**src/rtl/cpmath_pkg.sv**
```systemverilog
// Shared encodings for the multicycle MIPS-subset core: opcodes, funct codes,
// ALU operations and FSM states, plus the instruction legality/ALU decode helpers.
package cpmath_pkg;

  localparam logic [5:0] OP_RTYPE = 6'h00;
  localparam logic [5:0] OP_J     = 6'h02;
  localparam logic [5:0] OP_BEQ   = 6'h04;
  localparam logic [5:0] OP_ADDI  = 6'h08;
  localparam logic [5:0] OP_LW    = 6'h23;
  localparam logic [5:0] OP_SW    = 6'h2B;

  localparam logic [5:0] FN_ADD = 6'h20;
  localparam logic [5:0] FN_SUB = 6'h22;
  localparam logic [5:0] FN_AND = 6'h24;
  localparam logic [5:0] FN_OR  = 6'h25;
  localparam logic [5:0] FN_SLT = 6'h2A;

  typedef enum logic [2:0] {ALU_ADD, ALU_SUB, ALU_AND, ALU_OR, ALU_SLT} aluOp_e;

  typedef enum logic [2:0] {S_FETCH, S_DECODE, S_EXEC, S_MEM, S_WB, S_HALT} state_e;

  // An R-type with an unsupported funct is as illegal as an unknown opcode.
  function automatic logic legalOp(input logic [5:0] opcode, input logic [5:0] funct);
    logic ok;
    case (opcode)
      OP_RTYPE:                            ok = funct inside {FN_ADD, FN_SUB, FN_AND, FN_OR, FN_SLT};
      OP_J, OP_BEQ, OP_ADDI, OP_LW, OP_SW: ok = 1'b1;
      default:                             ok = 1'b0;
    endcase
    return ok;
  endfunction

  function automatic aluOp_e functAluOp(input logic [5:0] funct);
    aluOp_e op;
    case (funct)
      FN_SUB:  op = ALU_SUB;
      FN_AND:  op = ALU_AND;
      FN_OR:   op = ALU_OR;
      FN_SLT:  op = ALU_SLT;
      default: op = ALU_ADD;
    endcase
    return op;
  endfunction

endpackage

```
**src/rtl/cpmath_if.sv**
```systemverilog
// Shared instruction/data memory port: req/ready handshake, held request,
// read data sampled in the ready cycle.
interface cpmath_if #(
  parameter int DATA_W = 32
);
  logic              mem_req;
  logic              mem_we;
  logic [DATA_W-1:0] mem_addr;
  logic [DATA_W-1:0] mem_wdata;
  logic [DATA_W-1:0] mem_rdata;
  logic              mem_ready;

  modport master (output mem_req, mem_we, mem_addr, mem_wdata, input mem_rdata, mem_ready);
  modport slave  (input mem_req, mem_we, mem_addr, mem_wdata, output mem_rdata, mem_ready);
endinterface

```
**src/rtl/cpmath_regfile.sv**
```systemverilog
// NREGS x DATA_W register file: two asynchronous read ports, one synchronous
// write port; register 0 is never written so it always reads zero.
module cpmath_regfile
  import cpmath_pkg::*;
#(
  parameter  int DATA_W = 32,
  parameter  int NREGS  = 32,
  localparam int IDX_W  = $clog2(NREGS)
) (
  input  logic              clk,
  input  logic              rst_n,
  input  logic [IDX_W-1:0]  raddrA,
  input  logic [IDX_W-1:0]  raddrB,
  input  logic              we,
  input  logic [IDX_W-1:0]  waddr,
  input  logic [DATA_W-1:0] wdata,
  output logic [DATA_W-1:0] rdataA,
  output logic [DATA_W-1:0] rdataB
);

  logic [DATA_W-1:0] regs [NREGS];

  // NOTE: the array has a reset so every register starts at zero; that forces
  // flops rather than a RAM macro, which is acceptable at this size.
  always_ff @(posedge clk or negedge rst_n) begin
    if (!rst_n) begin
      for (int i = 0; i < NREGS; i++) regs[i] <= '0;
    end else if (we && waddr != '0) begin
      regs[waddr] <= wdata;
    end
  end

  assign rdataA = regs[raddrA];
  assign rdataB = regs[raddrB];

endmodule

```
**src/rtl/cpmath_mc_core.sv**
```systemverilog
// Multicycle MIPS-subset core: FETCH/DECODE/EXEC/MEM/WB control driving one
// shared instruction/data memory port that tolerates any number of wait states.
module cpmath_mc_core
  import cpmath_pkg::*;
#(
  parameter int                DATA_W   = 32,
  parameter int                NREGS    = 32,
  parameter logic [DATA_W-1:0] RESET_PC = '0
) (
  input  logic              clk,
  input  logic              rst_n,
  cpmath_if.master          memBus,
  output logic              halt,
  output logic [DATA_W-1:0] pc_dbg,
  output logic              retire
);

  localparam int IDX_W = $clog2(NREGS);

  state_e            state, nextState;
  logic [DATA_W-1:0] pc, regA, regB, aluOut, mdr;
  logic [31:0]       ir;
  logic              memReq, retireNext, accessDone;
  logic [DATA_W-1:0] sextImm, srcB, aluResult, rfA, rfB, rfWdata;
  logic [IDX_W-1:0]  rfWaddr;
  logic [5:0]        opcode, funct;
  aluOp_e            aluOp;
  logic              unusedShamt;

  assign opcode      = ir[31:26];
  assign funct       = ir[5:0];
  assign unusedShamt = ^ir[10:6];
  assign sextImm     = {{(DATA_W-16){ir[15]}}, ir[15:0]};
  assign accessDone  = memReq && memBus.mem_ready;

  assign rfWaddr = (opcode == OP_RTYPE) ? ir[11 +: IDX_W] : ir[16 +: IDX_W];
  assign rfWdata = (opcode == OP_LW) ? mdr : aluOut;

  cpmath_regfile #(.DATA_W(DATA_W), .NREGS(NREGS)) uRegfile (
    .clk    (clk),
    .rst_n  (rst_n),
    .raddrA (ir[21 +: IDX_W]),
    .raddrB (ir[16 +: IDX_W]),
    .we     (state == S_WB),
    .waddr  (rfWaddr),
    .wdata  (rfWdata),
    .rdataA (rfA),
    .rdataB (rfB)
  );

  always_comb begin
    aluOp = (opcode == OP_RTYPE) ? functAluOp(funct) : ALU_ADD;
    srcB  = (opcode == OP_RTYPE) ? regB : sextImm;
    aluResult = regA + srcB;
    case (aluOp)
      ALU_SUB: aluResult = regA - srcB;
      ALU_AND: aluResult = regA & srcB;
      ALU_OR:  aluResult = regA | srcB;
      ALU_SLT: aluResult = DATA_W'($signed(regA) < $signed(srcB));
      default: aluResult = regA + srcB;
    endcase
  end

  // NOTE: sequential state uses non-blocking assignments so every flop samples
  // the values from before the edge, independent of process order.
  always_ff @(posedge clk or negedge rst_n) begin
    if (!rst_n) state <= S_FETCH;
    else        state <= nextState;
  end

  // NOTE: every output of this block gets a default first, so no path can
  // leave a value unassigned and infer a latch.
  always_comb begin
    nextState  = state;
    retireNext = 1'b0;
    case (state)
      S_FETCH:  if (accessDone) nextState = S_DECODE;
      S_DECODE: nextState = legalOp(opcode, funct) ? S_EXEC : S_HALT;
      S_EXEC: begin
        case (opcode)
          OP_BEQ, OP_J: begin
            nextState  = S_FETCH;
            retireNext = 1'b1;
          end
          OP_LW, OP_SW: nextState = (aluResult[1:0] != 2'b00) ? S_HALT : S_MEM;
          default:      nextState = S_WB;
        endcase
      end
      S_MEM: begin
        if (accessDone) begin
          nextState  = (opcode == OP_SW) ? S_FETCH : S_WB;
          retireNext = (opcode == OP_SW);
        end
      end
      S_WB: begin
        nextState  = S_FETCH;
        retireNext = 1'b1;
      end
      default: nextState = S_HALT;
    endcase
  end

  // The request is a flop, so it follows the state the FSM is about to enter.
  always_ff @(posedge clk or negedge rst_n) begin
    if (!rst_n) begin
      pc     <= RESET_PC;
      ir     <= '0;
      regA   <= '0;
      regB   <= '0;
      aluOut <= '0;
      mdr    <= '0;
      memReq <= 1'b0;
      retire <= 1'b0;
    end else begin
      memReq <= (nextState == S_FETCH) || (nextState == S_MEM);
      retire <= retireNext;
      case (state)
        S_FETCH: begin
          if (accessDone) begin
            ir <= memBus.mem_rdata[31:0];
            pc <= pc + DATA_W'(4);
          end
        end
        S_DECODE: begin
          regA   <= rfA;
          regB   <= rfB;
          aluOut <= pc + (sextImm << 2);
        end
        S_EXEC: begin
          aluOut <= aluResult;
          if (opcode == OP_BEQ && regA == regB) pc <= aluOut;
          if (opcode == OP_J) pc <= {pc[DATA_W-1:28], ir[25:0], 2'b00};
        end
        S_MEM: if (accessDone && opcode == OP_LW) mdr <= memBus.mem_rdata;
        default: ;
      endcase
    end
  end

  assign memBus.mem_req   = memReq;
  assign memBus.mem_we    = memReq && (state == S_MEM) && (opcode == OP_SW);
  assign memBus.mem_addr  = (state == S_MEM) ? aluOut : pc;
  assign memBus.mem_wdata = regB;
  assign halt             = (state == S_HALT);
  assign pc_dbg           = pc;

endmodule

```
**src/flat_wrapper.sv**
```systemverilog
// flat-port wrapper written by rule: the top's interface ports become plain ports
module cpmath_mc_core_flat import cpmath_pkg::*;
#(
  parameter int                DATA_W   = 32,
  parameter int                NREGS    = 32,
  parameter logic [DATA_W-1:0] RESET_PC = '0
)
  (clk, rst_n, halt, pc_dbg, retire, memBus_mem_req, memBus_mem_we, memBus_mem_addr, memBus_mem_wdata, memBus_mem_rdata, memBus_mem_ready);
  cpmath_if #(.DATA_W(DATA_W)) memBus_i ();
  input  logic clk;
  input  logic rst_n;
  output logic halt;
  output logic [DATA_W-1:0] pc_dbg;
  output logic retire;
  output wire logic [$bits(memBus_i.mem_req)-1:0] memBus_mem_req;
  output wire logic [$bits(memBus_i.mem_we)-1:0] memBus_mem_we;
  output wire logic [$bits(memBus_i.mem_addr)-1:0] memBus_mem_addr;
  output wire logic [$bits(memBus_i.mem_wdata)-1:0] memBus_mem_wdata;
  input wire logic [$bits(memBus_i.mem_rdata)-1:0] memBus_mem_rdata;
  input wire logic [$bits(memBus_i.mem_ready)-1:0] memBus_mem_ready;
  assign memBus_mem_req = memBus_i.mem_req;
  assign memBus_mem_we = memBus_i.mem_we;
  assign memBus_mem_addr = memBus_i.mem_addr;
  assign memBus_mem_wdata = memBus_i.mem_wdata;
  assign memBus_i.mem_rdata = memBus_mem_rdata;
  assign memBus_i.mem_ready = memBus_mem_ready;
  cpmath_mc_core #(.DATA_W(DATA_W), .NREGS(NREGS), .RESET_PC(RESET_PC)) u_core (.clk(clk), .rst_n(rst_n), .memBus(memBus_i), .halt(halt), .pc_dbg(pc_dbg), .retire(retire));
endmodule
```
**config.mk**
```make
export PLATFORM = asap7
export DESIGN_NAME = cpmath_mc_core_flat
export DESIGN_NICKNAME = d
export VERILOG_FILES = /design/src/rtl/cpmath_pkg.sv /design/src/rtl/cpmath_if.sv /design/src/rtl/cpmath_regfile.sv /design/src/rtl/cpmath_mc_core.sv /design/src/flat_wrapper.sv
export SDC_FILE = /design/constraint.sdc
export NUM_CORES = 2
export LEC_CHECK = 0
export ABC_CLOCK_PERIOD_IN_PS = 780
export BUFFER_PORTS_ARGS = -buffer_cell BUFx4_ASAP7_75t_R
export CAP_MARGIN = 20
export CORE_UTILIZATION = 55
export CORNER = TC
export CTS_CLUSTER_DIAMETER = 5
export DETAILED_ROUTE_END_ITERATION = 6
export PLACE_DENSITY = 0.78
export SKIP_CTS_REPAIR_TIMING = 1
export SYNTH_ARGS = -nofsm -noshare
export SYNTH_HDL_FRONTEND = slang
export SYNTH_SLANG_ARGS = --single-unit
```
**constraint.sdc**
```tcl
# times in ps, capacitances in fF
create_clock -name clk -period 780 [get_ports clk]
set_input_delay 39 -clock clk [delete_from_list [all_inputs] [get_ports clk]]
set_output_delay 39 -clock clk [all_outputs]
set_load 3 [all_outputs]
```
==> flow_summary.yaml <==
clocking:
  clock_latency_ps: 119
  cts_buffers: 162
  cts_tree: "built"
  cts.sinks: 1189
  htree_levels: 4
  root_buffer: "BUFx16f"
  cts_buffer_depth: 3
  clk_pin_slew_ps: 12
global_routing:
  gr-usage-m3_pct: 35.2
  grt_busiest_layer: "M2"
  grt_use_m4_pct: 6.40
  grt_max_degree: 187
  overflow: 0
  use_m2_pct: 38.8
  first_global_vias: 82500
  grt_first_pass_wirelength_um: 50400
  grt_usage_pct: 17.1
floorplan:
  die-width_um: 48.6
  coreArea_um2: 2160
  die_height_um: 48.6
  start_util_pct: 55.2
  io-pin-count: 135
  die_area_um2: 2360
  fp-row-count: 172
critical_path:
  cp.required_ps: 887
  crit_fanout: 26
  critPathCaptureType: "register"
  worstPathArrival_ps: 786
  criticalPathCategory: "register to register"
  startpoint_type: "register"
  slowest_stage: "OR4x1"
  crit_path_max_incr_delay_ps: 73
  path_cells: "BUFx3, AND2x2, BUFx3, AOI211x1, OR4x1, OR4x1, OR4x1, NAND3x1, AO222x2, OA21x2, OA211x2, NOR3x1, OR5x1, OA21x2"
  cp_common_cell: "OR4x1"
yosys:
  synth_fa_ha_area_share_pct: 0.954
  synth-xor-area-share_pct: 2.00
  synth_cell_type_count: 45
  synth_largest_area_cell: "DFFASRHQNx1"
  syn_inst: 9327
  ys_seq_area_share_pct: 37.8
  synth-warning-count: 1
  avgSynthCellArea_um2: 0.128
  synth-simple-area-share_pct: 23.8
  syn_area_um2: 1190
  yosys-top-cells-area: "DFFASRHQNx1 (38%), AO21x1 (11%), OA211x2 (9.9%), NOR2x1 (9.1%), NAND2x1 (6.7%)"
  synth_top_area_share_pct: 37.8
  ys_seq_elements: 1189
  synth_comb_area_leader: "compound AO/OA/AOI/OAI gates"
  synth-async-reset-ratio_pct: 100
  synth_compound_area_share_pct: 27.4
  synth_flop_cell: "DFFASRHQNx1"
cells_and_area:
  area_growth_syn_to_layout_pct: 11.9
  n_antenna_cell: 0
  fin_nets: 10300
  layout-drive-gt1-share_pct: 24.2
  fillers: 10200
power_and_ir_drop:
  power_mw: 14.8
  p_leak_nw: 1010
  powerDensity_nw_per_um2: 11100
  ir_drop_mv: 6.22
timing:
  fin_crit_ps: 679
  slew_headroom_pct: -22.8
  timing.final.crit_share_pct: 87.0
  finalSetupViolCount: 0
  drv_slew: 100
  hold_viol: 0
  clock_skew_ps: 15.8
  max_freq_mhz: 1470
  rsz0062_at_grt: "false"
  worst_slew_pin_slew_ps: 393
  setup-tns-final_ps: 0
min_path:
  hp-class: "input port to register"
route:
  drt_iter0_markers: 3421
  routedLengthm2_um: 9780
  wirelength_um: 35200
  drt-pass1-iter-count: 5
  detail-route-antenna-nets: 0
  drc: 0
  routed-via-count: 97400
  route.m4.wl_um: 6970
  wl_m3_um: 17200
  wl_per_cell_um: 3.26
  avgViaCountPerCell: 9.02
placement:
  gp_congestion: 0.661
  post-dp-hpwl_um: 21300
  portBuffers: 134
status:
  violations: "max-slew violations"
  outcome: "complete, but fails checks"
run:
  maxCapViolations: 0
-- metal layers --
layer | vias to the layer above | share of wire, %
M7 | - | 0.014
M6 | 6 | 0.13
M5 | 49 | 3.4
M4 | 1033 | 20
M3 | 10900 | 49
M2 | 52800 | 28
M1 | 32600 | -
-- worst paths after layout --
kind,to,from,slack [ps],cells after the start
max,u_core.aluOut[30]$_DFFE_PN0P_,u_core.ir[27]$_DFFE_PN0P_,101,14
min,u_core.mdr[23]$_DFFE_PN0P_,memBus_mem_rdata[23],6,5
max reg2reg,u_core.aluOut[30]$_DFFE_PN0P_,u_core.ir[27]$_DFFE_PN0P_,101,14
min reg2reg,u_core.pc_dbg[0]$_DFFE_PN0P_,u_core.pc_dbg[0]$_DFFE_PN0P_,58,1
max in group asynchronous,u_core.uRegfile.regs[507]$_DFFE_PN0P_,rst_n,598,6
min in group asynchronous,u_core.pc_dbg[16]$_DFFE_PN0P_,rst_n,8,5
-- metrics by stage --
stage	hold slack [ps]	setup slack, ps	instances	area (um2)	util, %
after CTS	-79.4	117	10600	1320	61.2
after global routing	0.872	101	10800	1330	61.8
after floorplan	17.8	146	10500	1240	-
after detailed placement	56.8	127	10300	1230	56.8
after global placement	57.0	132	10300	1220	56.7
final	5.96	101	10800	1330	61.8
-- cell families after synthesis --
family                   Yosys count
AO/OA/AOI/OAI                   3145
XOR/XNOR                         149
adder cells (fa/ha/maj)           85
buffers and inverters           1561
flip-flops                      1189
other                              1
AND/OR/NAND/NOR                 3197
-- worst max-delay path: cells and delay by family (launching register included) --
kind                   cells  cell delay (ps)
buffers and inverters      2              100
flip-flops                 1               54
AO/OA/AOI/OAI              5              162
AND/OR/NAND/NOR            7              340
-- report_power, final --
part	internal, mW	switching (mW)	leakage (nW)
sequential	2.48	0.852	187
combinational	3.90	4.19	680
clock	2.35	1.02	142
total	8.72	6.06	1010
-- registers in the layout, summed over array words and instances, names as in the netlist --
| signal | cells |
|---|---|
| u_core.uRegfile.regs | 992 |
| u_core.aluOut | 32 |
| u_core.ir | 32 |
| u_core.mdr | 32 |
| u_core.memBus.mem_wdata | 32 |
| u_core.pc_dbg | 32 |
| u_core.regA | 32 |
| u_core.state | 3 |
| u_core.memBus.mem_req | 1 |
| u_core.retire | 1 |
-- final cells by class --
| class | count | area, um2 | area share [%] |
|---|---|---|---|
| Clock inverter | 100 | 17.4 | 1.31 |
| Clock buffer | 198 | 78.3 | 5.87 |
| Tie cell | 1189 | 52.0 | 3.90 |
| Multi-Input combinational cell | 6576 | 645 | 48.4 |
| Inverter | 620 | 27.4 | 2.05 |
| Timing Repair Buffer | 492 | 50.4 | 3.78 |
| Sequential cell | 1189 | 451 | 33.8 |
| Tap cell | 431 | 12.6 | 0.942 |
-- placed cells by master, fill, tap and decap left out, drive strengths merged, types with 4 or more instances in the layout --
cell type and n:
AO21 1561, NOR2 1236, DFFASRHQN 1189, TIEHI 1189, OA211 1008, NAND2 917, INV 690, BUF 690
OR3 501, OA21 221, AND3 188, AND2 155, XNOR2 109, AOI21 100, MAJ 82, OAI22 76
AND4 67, OR2 55, OAI21 53, XOR2 40, OR4 37, CKINVDC 30, AO221 23, AOI211 21
AO32 14, AO22 13, OR5 12, AND5 10, AOI221 10, NAND3 10, AOI22 9, NOR3 9
AO31 7, OA31 7, OA22 7, AO211 4, OA221 4
-- synthesized netlist by cell type, types with 10 or more instances --
| cell type | instances |
|---|---|
| AO21x1 | 1561 |
| OR2x2 | 55 |
| NAND2x1 | 917 |
| AND5x1 | 10 |
| AND3x1 | 188 |
| OA21x2 | 221 |
| MAJx2 | 82 |
| AO221x1 | 23 |
| AND2x2 | 155 |
| BUFx2 | 929 |
| AOI211x1 | 21 |
| XNOR2x2 | 109 |
| OAI22x1 | 76 |
| AO32x1 | 14 |
| AND4x1 | 67 |
| OA211x2 | 1008 |
| AO22x1 | 12 |
| INVx1 | 620 |
| OR5x1 | 12 |
| NOR2x1 | 1236 |
| DFFASRHQNx1 | 1189 |
| AOI221x1 | 10 |
| XOR2x2 | 40 |
| OAI21x1 | 53 |
| OR3x1 | 501 |
| NAND3x1 | 10 |
| AOI21x1 | 100 |
| OR4x1 | 37 |
No activity file was read; power rests on OpenSTA's default activity.
